--- src/rtl/multi_pluse_sync_rx_pkg.sv ---
// ----------------------------------------------------------------------------
// multi_pluse_sync_pkg
// Shared definitions for the multi-channel pulse synchronizer receive side.
//   MODE_TOGGLE / MODE_HSK : protocol selectors (2-phase toggle, 4-phase req/ack)
//   ch_state_t             : per-channel handshake state encoding
//   sync_stg_ok()          : elaboration-time sanity check for the sync depth
// ----------------------------------------------------------------------------
package multi_pluse_sync_pkg;

  localparam int MODE_TOGGLE = 0;
  localparam int MODE_HSK    = 1;

  typedef enum logic [1:0] {
    ST_IDLE   = 2'd0,
    ST_ACK_HI = 2'd1,
    ST_DRAIN  = 2'd2
  } ch_state_t;

  // Fewer than two flops gives no metastability settling time at all.
  function automatic bit sync_stg_ok(input int stg);
    return (stg >= 2);
  endfunction

endpackage

--- src/rtl/multi_pluse_sync_rx_ch.sv ---
// ----------------------------------------------------------------------------
// pluse_sync_ch
// One receive channel: resynchronises an asynchronous request line, detects
// source events (toggle or 4-phase handshake), emits a one-cycle pulse,
// returns an acknowledge level and counts events.
// Ports:
//   des_clk    destination clock
//   des_rst    synchronous active-high reset
//   s_req      asynchronous request / toggle line from the source domain
//   cnt_clr    synchronous clear of the event counter
//   des_pluse  registered one-cycle event pulse
//   d_ack      registered acknowledge level back to the source
//   des_busy   registered "mid-handshake" flag (always 0 in toggle mode)
//   evt_cnt    wrapping event counter
// ----------------------------------------------------------------------------
module pluse_sync_ch
  import multi_pluse_sync_pkg::*;
#(
  parameter int SYNC_STG = 2,
  parameter int MODE     = MODE_TOGGLE,
  parameter int CNT_W    = 8
) (
  input  logic             des_clk,
  input  logic             des_rst,
  input  logic             s_req,
  input  logic             cnt_clr,
  output logic             des_pluse,
  output logic             d_ack,
  output logic             des_busy,
  output logic [CNT_W-1:0] evt_cnt
);

  logic [SYNC_STG-1:0] r_sync;
  logic                w_req_s;

  logic                w_evt;
  logic                w_ack_next;
  logic                w_busy_next;

  logic                r_pluse;
  logic                r_ack;
  logic                r_busy;
  logic [CNT_W-1:0]    r_cnt;
  logic [CNT_W-1:0]    w_cnt_base;
  logic [CNT_W-1:0]    w_cnt_next;

  // --------------------------------------------------------------------------
  // Synchronizer chain; bit 0 is the first flop to see the foreign signal.
  // --------------------------------------------------------------------------
  always_ff @(posedge des_clk) begin
    if (des_rst) begin
      r_sync <= '0;
    end else begin
      r_sync <= {r_sync[SYNC_STG-2:0], s_req};
    end
  end

  assign w_req_s = r_sync[SYNC_STG-1];

  // --------------------------------------------------------------------------
  // Event detection per protocol
  // --------------------------------------------------------------------------
  generate
    if (MODE == MODE_HSK) begin : g_hsk
      ch_state_t r_state;
      ch_state_t w_state_next;

      // State register
      always_ff @(posedge des_clk) begin
        if (des_rst) begin
          r_state <= ST_IDLE;
        end else begin
          r_state <= w_state_next;
        end
      end

      // Next-state logic
      always_comb begin
        w_state_next = r_state;
        case (r_state)
          ST_IDLE:   if (w_req_s)  w_state_next = ST_ACK_HI;
          ST_ACK_HI: if (!w_req_s) w_state_next = ST_DRAIN;
          // Unconditional single cycle: forces at least one ack-low cycle
          // before a new request can be accepted.
          ST_DRAIN:  w_state_next = ST_IDLE;
          default:   w_state_next = ST_IDLE;
        endcase
      end

      // Output logic: next values for the registered outputs
      always_comb begin
        w_evt       = 1'b0;
        w_ack_next  = 1'b0;
        w_busy_next = 1'b0;
        case (r_state)
          ST_IDLE: begin
            if (w_req_s) begin
              w_evt       = 1'b1;
              w_ack_next  = 1'b1;
              w_busy_next = 1'b1;
            end
          end
          ST_ACK_HI: begin
            // Busy stays up through the ack-low cycle and clears on DRAIN exit.
            w_ack_next  = w_req_s;
            w_busy_next = 1'b1;
          end
          ST_DRAIN: begin
            w_ack_next  = 1'b0;
            w_busy_next = 1'b0;
          end
          default: begin
            w_ack_next  = 1'b0;
            w_busy_next = 1'b0;
          end
        endcase
      end
    end else begin : g_toggle
      // In toggle mode r_ack is exactly req_s delayed one cycle (req_d), so
      // it serves both as the edge-detect reference and as the returned ack.
      always_comb begin
        w_evt       = w_req_s ^ r_ack;
        w_ack_next  = w_req_s;
        w_busy_next = 1'b0;
      end
    end
  endgenerate

  // --------------------------------------------------------------------------
  // Counter: a clear coinciding with an event still counts that event.
  // --------------------------------------------------------------------------
  always_comb begin
    w_cnt_base = cnt_clr ? '0 : r_cnt;
    w_cnt_next = w_cnt_base + CNT_W'(w_evt);
  end

  // --------------------------------------------------------------------------
  // Registered outputs
  // --------------------------------------------------------------------------
  always_ff @(posedge des_clk) begin
    if (des_rst) begin
      r_pluse <= 1'b0;
      r_ack   <= 1'b0;
      r_busy  <= 1'b0;
      r_cnt   <= '0;
    end else begin
      r_pluse <= w_evt;
      r_ack   <= w_ack_next;
      r_busy  <= w_busy_next;
      r_cnt   <= w_cnt_next;
    end
  end

  assign des_pluse = r_pluse;
  assign d_ack     = r_ack;
  assign des_busy  = r_busy;
  assign evt_cnt   = r_cnt;

endmodule

--- src/rtl/multi_pluse_sync_rx.sv ---
// ----------------------------------------------------------------------------
// multi_pluse_sync_rx
// Receive side of a multi-channel pulse synchronizer (destination domain only).
// Ports:
//   des_clk    destination clock (only clock)
//   des_rst    synchronous active-high reset
//   s_req      [CH]        asynchronous request/toggle lines
//   cnt_clr                synchronous clear of all event counters
//   des_pluse  [CH]        one-cycle event pulses
//   d_ack      [CH]        acknowledge levels to the source domain
//   des_busy   [CH]        mid-handshake flags (4-phase mode only)
//   evt_cnt    [CH*CNT_W]  packed counters, channel i at [i*CNT_W +: CNT_W]
// ----------------------------------------------------------------------------
module multi_pluse_sync_rx
  import multi_pluse_sync_pkg::*;
#(
  parameter int CH       = 4,
  parameter int SYNC_STG = 2,
  parameter int MODE     = MODE_TOGGLE,
  parameter int CNT_W    = 8
) (
  input  logic                des_clk,
  input  logic                des_rst,
  input  logic [CH-1:0]       s_req,
  input  logic                cnt_clr,
  output logic [CH-1:0]       des_pluse,
  output logic [CH-1:0]       d_ack,
  output logic [CH-1:0]       des_busy,
  output logic [CH*CNT_W-1:0] evt_cnt
);

  generate
    if (!sync_stg_ok(SYNC_STG) || (CH < 1) || (CNT_W < 1) ||
        ((MODE != MODE_TOGGLE) && (MODE != MODE_HSK))) begin : g_bad_cfg
      $error("multi_pluse_sync_rx: illegal parameter set");
    end
  endgenerate

  genvar gi;
  generate
    for (gi = 0; gi < CH; gi++) begin : g_ch
      pluse_sync_ch #(
        .SYNC_STG (SYNC_STG),
        .MODE     (MODE),
        .CNT_W    (CNT_W)
      ) u_ch (
        .des_clk   (des_clk),
        .des_rst   (des_rst),
        .s_req     (s_req[gi]),
        .cnt_clr   (cnt_clr),
        .des_pluse (des_pluse[gi]),
        .d_ack     (d_ack[gi]),
        .des_busy  (des_busy[gi]),
        .evt_cnt   (evt_cnt[gi*CNT_W +: CNT_W])
      );
    end
  endgenerate

endmodule

--- config.mk ---
export PLATFORM = ihp-sg13g2
export DESIGN_NAME = multi_pluse_sync_rx
export DESIGN_NICKNAME = d
export VERILOG_FILES = /design/src/rtl/multi_pluse_sync_rx_pkg.sv /design/src/rtl/multi_pluse_sync_rx_ch.sv /design/src/rtl/multi_pluse_sync_rx.sv
export SDC_FILE = /design/constraint.sdc
export NUM_CORES = 1
export LEC_CHECK = 0
export BUFFER_PORTS_ARGS = -buffer_cell sg13g2_buf_2
export CAP_MARGIN = 20
export CORE_MARGIN = 22
export CORE_UTILIZATION = 55
export DETAILED_ROUTE_END_ITERATION = 8
export PLACE_DENSITY = 0.81
export RECOVER_POWER = 100
export REMOVE_ABC_BUFFERS = 1
export SYNTH_ARGS = -nofsm -noshare
export SYNTH_HDL_FRONTEND = slang
export SYNTH_HIERARCHICAL = 1
export SYNTH_SLANG_ARGS = --single-unit
--- constraint.sdc ---
create_clock -name des_clk -period 1.2 [get_ports des_clk]
set_clock_uncertainty 0.2 [all_clocks]
set_input_delay 0.12 -clock des_clk [delete_from_list [all_inputs] [get_ports des_clk]]
set_output_delay 0.12 -clock des_clk [all_outputs]
set_load 0.02 [all_outputs]
==> summary.md, run 1 <==
| Metric | Value |
|---|---|
| RSZ-0062 raised after global routing | `yes` |
| Final instance area | `0.00527 sq mm` |
| Via count | `1873` |
| Top cells by area, synth | `dfrbpq_1, mux2_1, nor2_1, and2_1, nor4_1` |
| CTS Root Cell | `buf_4` |
| Initial antenna violation count | `0` |
| Largest net degree at the start of global routing | `9` |
| Fin nets | `365` |
| Starting Density | `a little under three fifths` |
| Syn Inst Count | `240` |
| Post-synth top flop | `dfrbpq_1` |
| Placed inst area | `0.00509 sq mm` |
| Final setup fails | `0` |
| Sequential fraction of the synthesis area | `54.9%` |
| Area Growth Syn to Fin | `23.1%` |
| TAP cells | `0` |
| Detailed Route WL | `~7200 um` |
| DRT iter0 DRCs | `125` |
| Synth top area share | `54.9%` |
| DRT Pass-1 Iters | `4` |
| I/O Pins | `51` |
| Leakage | `172 nW` |
| Hold Path Depth | `3` |
| Synth cell count leaders | `dfrbpq_1, nor2_1, mux2_1` |
| Levels on crit path | `4` |
| Via/cell ratio | `5.26` |
| R2R depth | `4` |
| Final Instance Count excl. Fillers | `356` |
| Final GP Congestion | `0.511` |
| Crit-path cells | `xnor2_1, buf_1, nor3_1, mux2_1` |
| Overall routing resource usage | `5.94%` |
| Synth Area per Inst | `17.8 sq um` |
| Max-Cap Viols | `0` |
| Distinct cells, synth | `21` |
| XOR/XNOR Fraction of Synth Area | `4.07%` |
| Most frequent cell after synthesis | `dfrbpq_1` |
| Hold Path Class | `in -> reg` |
| Buf/Inv on CP | `1` |
| Compound-Gate Fraction of Synth Area | `under 10%` |
| First-pass GRT wire length | `11700 um` |
| Hold Fails Final Rpt | `0` |
| Crit Path Class | `reg -> reg` |
| # rows | `23` |
| Simple-gate share of the synthesized area | `25.4%` |
| Post-Syn Area | `0.00428 sq mm` |
| Slew margin rel. | `90.2%` |
| CTS tree | `done` |
| Mux share of post-synthesis cell area | `10.2%` |
| HPWL after DPL | `5700 um` |
| Remaining Overflow, GRT | `0` |
| # diodes | `0` |
| Fin crit share | `96.1%` |
| Horiz. Die Dim | `about 130 um` |
| Pins over their fanout limit | `0` |
| Post-route minimum period | `around 1200 ps` |
| # H-tree levels | `3` |
| Critical path endpoint category | `register` |
| FF+latch count, synth | `48` |
| Die height | `132 um` |
| Status | `completed` |
| Share of cells above drive strength 1 | `6.46%` |
| Synth Warn # | `7` |
| Biggest area consumer among synthesized cells | `dfrbpq_1` |
| CP startpoint kind | `register` |
| IO buf count | `46` |
| Total CTS buffers | `9` |
| Least-Margin Pin Slew | `247 ps` |
| Vias in the first global route | `1839` |
| Pins Over Slew Limit | `0` |
| Fmax | `slightly below 0.9 GHz` |
| Worst VDD drop | `4720 uV` |
| Largest stage delay, worst path | `210 ps` |
| Crit path DAT | `1060 ps` |
| Power Dens Cells | `563 mW/mm^2` |
| Main combinational cell family by area after synthesis | `simple AND/OR/NAND/NOR gates` |
| Worst skew pair latency | `220 ps` |
| Slowest cell on crit path | `dfrbpq_1` |
| Placed Cells | `339` |
| Worst path top cell family by delay | `flip-flops` |
| WL per Instance | `20.3 um` |
| Core box area | `roughly 0.0076 sq mm` |
| DRC | `0` |
| CTS Sinks | `48` |
| CP Max Fanout | `5` |
| Data required time of the worst path | `1110 ps` |
| Die area | `roughly 0.017 sq mm` |
| Final ANT Viol Nets | `0` |
| Max Root-Sink Buffers | `2` |
| Worst-path clk slew | `50 ps` |
[layer usage]
layer | GRT usage [%] | wire length (um)
Metal4 | 0 | 182
Metal3 | 8.70 | 2980
Metal5 | 0 | 0
Metal2 | 16.0 | 4070
[final cells by class]
cell class / instances / area, sq um
Timing Repair Buffer: 71 / 595
Fill cell: 367 / 2370
Clock buffer: 9 / 131
Sequential cell: 48 / 2350
Multi-Input combinational cell: 168 / 1770
Inverter: 8 / 43.5
Tie cell: 52 / 377
[registers in the layout, summed over array words and instances, names as in the netlist]
| signal | cells |
|---|---|
| g_ch.u_ch/des_pluse | 4 |
| g_ch.u_ch/evt_cnt | 32 |
| g_ch.u_ch/d_ack | 4 |
| g_ch.u_ch/r_sync | 8 |
[power by group]
group / internal (mW) / switching (mW)
clock: 0.276 / 0.326
combinational: 0.0595 / 0.102
sequential: 2.19 / 0.0127
total: 2.53 / 0.441
[stage by stage]
| step | power [mW] | setup TNS [ps] | utilization, % | setup WS, ps | hold slack [ps] |
|---|---|---|---|---|---|
| global placement | 2.37 | 0 | 66.6 | 83.2 | 48.4 |
| floorplan | 2.32 | 0 | - | 65.8 | -27.2 |
| detailed placement | 2.38 | 0 | 66.6 | 55.1 | 52.3 |
| global route | 3.06 | -15.7 | 69.0 | -15.7 | 3.76 |
| finish | 2.97 | 0 | 69.0 | 46.3 | 15.3 |
| CTS | 2.99 | 0 | 69.6 | 52.9 | 0.831 |
[layout by cell type (no fill, tap or decap), types with 6 or more instances in the layout]
cell	Yosys	routed
dfrbpq_1	48	48
mux2_1	24	24
nand3_1	8	8
tiehi	4	48
nor4_1	12	12
buf_2	0	14
nor2_1	40	40
buf_1	8	51
xnor2_1	8	8
buf_4	0	9
inv_1	8	8
nor2b_1	12	12
and2_1	20	20
nand2_1	8	8
dlygate4sd3_1	0	6
nand4_1	8	8
[worst paths after layout]
check	startpoint	endpoint	slack, ps
max	g_ch[2].u_ch/r_sync[1]$_SDFF_PP0_	g_ch[2].u_ch/evt_cnt[4]$_SDFF_PP0_	50
min	des_rst	g_ch[3].u_ch/d_ack$_SDFF_PP0_	20
max reg2reg	g_ch[2].u_ch/r_sync[1]$_SDFF_PP0_	g_ch[2].u_ch/evt_cnt[4]$_SDFF_PP0_	50
min reg2reg	g_ch[1].u_ch/r_sync[0]$_SDFF_PP0_	g_ch[1].u_ch/r_sync[1]$_SDFF_PP0_	60
[repair_timing]
action	in CTS	in global routing
setup endpoints to repair	0	3
hold endpoints to repair	4	0
resized for setup	0	0
setup buffers	0	2
hold buffers	6	0
[worst register-to-register path, stage delays in order, from the launching register on]
cell and delay [ps]:
dfrbpq_1 210, xnor2_1 170, buf_1 110, nor3_1 150, mux2_1 200
[cells by family after synthesis]
kind of cell	count (synthesis)
and+or+nand+nor	124
DFF	48
muxes	24
buffers and inverters	16
xor gates and xnor gates	12
AOI/OAI and AO/OA	8
other	8
No activity file was read; power rests on OpenSTA's default activity.
==> run 2: changes to the inputs <==
HOLD_SLACK_MARGIN = 0.08   (was unset)
==> run 2 against run 1 <==
Against the previous run:
- final cell count up 2.8%
- critical path depth down 1
- non-clock buffer count up 10
- clock power about the same
- register-to-register slack about the same
- clock-buffer cell count unchanged
- core utilization up 2.1 points
- global-route usage up 0.18 points
- sequential share of layout area down 1.3 points
- sequential power about the same
- die area unchanged
- first-iteration DRC count up 36%
- largest cell class unchanged
- largest power group unchanged
==> summary.md, run 2 (synthesis gave the netlist of run 1 again) <==
| Metric | Value |
|---|---|
| Status | `completed` |
| Worst VDD drop | `4810 uV` |
| # fillers | `roughly 360` |
| CTS Root Cell | `buf_4` |
| IO buf count | `46` |
| FF-to-FF Start | `g_ch[3].u_ch/r_sync[1]$_SDFF_PP0_` |
| Hold Fails Final Rpt | `0` |
| DRT Pass-1 Iters | `4` |
| # H-tree levels | `3` |
| Setup TNS | `0 ps` |
| Vias in the first global route | `1899` |
| TAP cells | `0` |
| Crit Path Class | `reg -> reg` |
| Total chip power | `approximately 3.0 mW` |
| Crit path DAT | `1070 ps` |
| PostCTS Resize Cnt | `0` |
| CTS tree | `done` |
| Starting Density | `56.1%` |
| Placed Cells | `about 340` |
| Leakage | `165 nW` |
| Pins Over Slew Limit | `0` |
| Remaining Overflow, GRT | `0` |
| WL per Instance | `20.4 um` |
| Data required time of the worst path | `1110 ps` |
| Share of cells above drive strength 1 | `6.01%` |
| # diodes | `0` |
| Worst Hold Margin | `100 ps` |
| Area Growth Syn to Fin | `26.8%` |
| Slew margin rel. | `about 90%` |
| Max-Cap Viols | `0` |
| Die height | `132 um` |
| Horiz. Die Dim | `132 um` |
| Via count | `between 1500 and 2000` |
| Final setup fails | `0` |
| Total CTS buffers | `9` |
| Power Dens Cells | `551 mW/mm^2` |
| Detailed Route WL | `7470 um` |
| Fin crit share | `96.4%` |
| RSZ-0062 raised after global routing | `yes` |
| HPWL after DPL | `5700 um` |
| Critical path endpoint category | `register` |
| Die area | `0.0175 sq mm` |
| Leading cell types in the layout, fill and taps excluded | `buf_1, dfrbpq_1, tiehi` |
| Core box area | `0.00764 sq mm` |
| Commonest non-fill, non-tap cell in the layout | `buf_1` |
| Final GP Congestion | `0.511` |
| Largest net degree at the start of global routing | `9` |
| Initial antenna violation count | `0` |
| Overall routing resource usage | `6.12%` |
| Worst-path clk slew | `about 50 ps` |
| Max Root-Sink Buffers | `2` |
| Post-route minimum period | `1160 ps` |
| Post-layout util | `71.1%` |
| Hold path startpoint | `cnt_clr` |
| # rows | `23` |
| Final ANT Viol Nets | `0` |
| Via/cell ratio | `5.22` |
| DRT iter0 DRCs | `170` |
| I/O Pins | `between 50 and 60` |
| Hold Path Class | `in -> reg` |
| Fin nets | `375` |
| Worst skew pair latency | `around 220 ps` |
| CP Max Fanout | `6` |
| CTS Sinks | `48` |
| Fmax | `0.865 GHz` |
| DRC | `0` |
| Worst setup path startpoint | `g_ch[3].u_ch/r_sync[1]$_SDFF_PP0_` |
| Final Instance Count excl. Fillers | `366` |
| First-pass GRT wire length | `12100 um` |
| Least-Margin Pin Slew | `roughly 240 ps` |
| Pins over their fanout limit | `0` |
| CP startpoint kind | `register` |
| Max FFs per register | `32` |
## run 2: cell count changes in the layout (fill, tap and decap cells not counted)
cell | previous run | this run
dlygate4sd3_1 | 6 | 16
buf_1 | 51 | 52
buf_2 | 14 | 13
## run 2: worst max-delay path: stages (launching register included)
cell and delay (ps):
dfrbpq_1 200, xnor2_1 200, nor4_1 240, mux2_1 210
## run 2: layer usage
layer	routed length, um	global-route usage (%)
Metal2	4210	16.7
Metal4	201	0
Metal5	0	0
Metal3	3050	8.80
## run 2: final timing paths
path,endpoint,slack [ps],cells past startpoint
hold reg to reg,g_ch[1].u_ch/d_ack$_SDFF_PP0_,110,1
setup reg to reg,g_ch[3].u_ch/evt_cnt[7]$_SDFF_PP0_,40,3
setup / recovery,g_ch[3].u_ch/evt_cnt[7]$_SDFF_PP0_,40,3
hold / removal,g_ch[2].u_ch/evt_cnt[0]$_SDFF_PP0_,100,4
## run 2: stage by stage
stage,setup slack [ps],area [sq um]
6_report,43.3,5430
5_1_grt,-37.2,5430
4_1_cts,52.9,5480
3_5_place_dp,55.1,5090
3_3_place_gp,83.2,5090
2_1_floorplan,65.8,4540
## run 2: layout make-up
| type | count | area [sq um] | area share (%) |
|---|---|---|---|
| Multi-Input combinational cell | 168 | 1770 | 32.6 |
| Timing Repair Buffer | 81 | 757 | 13.9 |
| Tie cell | 52 | 377 | 6.95 |
| Sequential cell | 48 | 2350 | 43.3 |
| Inverter | 8 | 43.5 | 0.802 |
| Clock buffer | 9 | 131 | 2.41 |
## run 2: timing repair
action                     4_1_cts  5_1_grt
hold buffers                    16        0
setup endpoints to repair        0        4
setup buffers                    0        2
hold endpoints to repair        16        0
## run 2: power breakdown
| group | internal [mW] | total (mW) | switching, mW |
|---|---|---|---|
| clock network | 0.276 | 0.604 | 0.328 |
| registers | 2.19 | 2.20 | 0.0126 |
| logic | 0.0765 | 0.182 | 0.106 |
==> run 3: changes to the inputs <==
ABC_AREA = 0   (was unset)
CORE_ASPECT_RATIO = 0.9   (was unset)
==> run 3 against run 2 <==
Against the previous run:
- clock power is 1% lower
- sequential power hardly changed
- critical endpoint is now g_ch[1].u_ch/evt_cnt[3]$_SDFF_PP0_
- total power is 0.61% lower
- sequential share of layout area is 0.71 points higher
- design area is 1.6% lower
- final cell count is 2.2% lower
- combinational power is 5% lower
- worst hold slack worse by 23 ps
- setup slack worse by 18 ps
==> summary.md, run 3 (synthesis gave the netlist of run 1 again) <==
| Metric | Value |
|---|---|
| Status | `completed` |
| TAP cells | `0` |
| Post-layout util | `72.7%` |
| Wire length on Metal2 | `4090 um` |
| Max Root-Sink Buffers | `2` |
| Overall routing resource usage | `6.02%` |
| DRC | `0` |
| Hold Fails Final Rpt | `0` |
| IO buf count | `46` |
| Worst setup path endpoint | `g_ch[1].u_ch/evt_cnt[3]$_SDFF_PP0_` |
| Post-route minimum period | `1170 ps` |
| CP startpoint kind | `input pin` |
| # rows | `21` |
| RSZ-0062 raised after global routing | `yes` |
| Total CTS buffers | `9` |
| # H-tree levels | `3` |
| Starting Density | `58.2%` |
| Remaining Overflow, GRT | `0` |
| Die height | `128 um` |
| First-pass GRT wire length | `11800 um` |
| Via count | `roughly 1800` |
| # diodes | `0` |
| # fillers | `~370` |
| Worst VDD drop | `5130 uV` |
| FF-to-FF Start | `g_ch[3].u_ch/evt_cnt[0]$_SDFF_PP0_` |
| Hold Path Class | `reg -> reg` |
| CP Max Fanout | `8` |
| Fmax | `0.852 GHz` |
| Least-Margin Pin Slew | `244 ps` |
| Buf/Inv on CP | `3` |
| Placed Cells | `roughly 340` |
| Levels on crit path | `6` |
| Worst-path clk slew | `50 ps` |
| Pins Over Slew Limit | `0` |
| Max-Cap Viols | `0` |
| DRT iter0 DRCs | `80` |
| WL per Instance | `20.1 um` |
| Worst path top cell family by delay | `buffers and inverters` |
| Largest net degree at the start of global routing | `9` |
| Worst skew pair latency | `230 ps` |
| Area Growth Syn to Fin | `24.8%` |
| Largest stage delay, worst path | `360 ps` |
| Slowest cell on crit path | `dlygate4sd3_1` |
| Max FFs per register | `32` |
| Leading cell types in the layout, fill and taps excluded | `buf_1, dfrbpq_1, tiehi` |
| Core box area | `0.00735 sq mm` |
| Share of cells above drive strength 1 | `5.87%` |
| I/O Pins | `51` |
| Power Dens Cells | `556 mW/mm^2` |
| Wire length on Metal4 | `88 um` |
| Detailed Route WL | `7190 um` |
| Final GP Congestion | `about 0.53` |
| Critical path endpoint category | `register` |
| Initial antenna violation count | `0` |
| Final Instance Count excl. Fillers | `358` |
| Commonest non-fill, non-tap cell in the layout | `buf_1` |
| HPWL after DPL | `5670 um` |
| Final setup fails | `0` |
| Via/cell ratio | `5.09` |
| Leakage | `146 nW` |
| Crit path DAT | `1090 ps` |
| Data required time of the worst path | `1110 ps` |
| Reg-to-reg endpoint | `g_ch[3].u_ch/evt_cnt[0]$_SDFF_PP0_` |
| DR WL Metal3 | `roughly 3000 um` |
| Vias in the first global route | `1935` |
| DRT Pass-1 Iters | `4` |
| Horiz. Die Dim | `~140 um` |
| Pins over their fanout limit | `0` |
| CTS Root Cell | `buf_4` |
| Worst setup path startpoint | `des_rst` |
| Crit Path Class | `in -> reg` |
| Fin crit share | `97.9%` |
| CTS Sinks | `48` |
| Crit-path cells | `dlygate4sd3_1, buf_2, buf_8, or2_1, nor2_1, mux2_1` |
| Final ANT Viol Nets | `0` |
| Die area | `0.0175 sq mm` |
| Slew margin rel. | `approximately 90%` |
| Fin nets | `between 300 and 400` |
| R2R setup slack | `50 ps` |
| R2R depth | `4` |
| CTS tree | `done` |
[run 3: cell count changes in the layout (fill, tap and decap cells not counted), sizes merged]
cell and change:
dlygate4sd2 +1, dlygate4sd3 -7, buf -2
[run 3: worst min path at each step]
stage	from	endpoint	depth (start not counted)
finish	g_ch[0].u_ch/r_sync[0]$_SDFF_PP0_	g_ch[0].u_ch/r_sync[1]$_SDFF_PP0_	1
floorplan	des_rst	g_ch[0].u_ch/d_ack$_SDFF_PP0_	1
global placement	g_ch[2].u_ch/r_sync[0]$_SDFF_PP0_	g_ch[2].u_ch/r_sync[1]$_SDFF_PP0_	1
global route	g_ch[0].u_ch/r_sync[0]$_SDFF_PP0_	g_ch[0].u_ch/r_sync[1]$_SDFF_PP0_	1
detailed placement	g_ch[1].u_ch/r_sync[0]$_SDFF_PP0_	g_ch[1].u_ch/r_sync[1]$_SDFF_PP0_	1
CTS	cnt_clr	g_ch[0].u_ch/evt_cnt[0]$_SDFF_PP0_	4
[run 3: what timing repair did]
action / in CTS / in global routing
gates resized for setup: 0 / 4
setup endpoints to repair: 0 / 9
setup buffers: 0 / 0
hold buffers: 10 / 0
hold endpoints to repair: 17 / 0
[run 3: layout make-up]
cell class	instances	area (sq um)	area share, %
sequential	48	2350	44.0
multi-input combinational	168	1790	33.5
timing repair buffer	73	650	12.2
tie	52	377	7.06
clock buffer	9	131	2.44
inverter	8	43.5	0.815
[run 3: where the power goes]
part           internal, mW  switching [mW]
clock                 0.275           0.322
sequential             2.19          0.0101
combinational        0.0668           0.105
total                  2.53           0.438
[run 3: through the flow]
stage | worst slack, ps | setup TNS, ps | total power [mW] | area (sq um) | hold slack, ps
global placement | 86.4 | 0 | 2.38 | 5100 | 48.0
floorplan | 65.8 | 0 | 2.32 | 4540 | -27.2
detailed placement | 77.8 | 0 | 2.38 | 5100 | 48.3
finish | 25.8 | 0 | 2.97 | 5340 | 77.3
CTS | 15.8 | 0 | 3.00 | 5390 | 77.7
global route | -3.83 | -8.80 | 3.07 | 5340 | 91.3
[run 3: per-layer routing]
layer	track usage [%]	part of all wire [%]
Metal5	0	0
Metal4	0	1.2
Metal3	9.32	42
Metal2	15.7	57
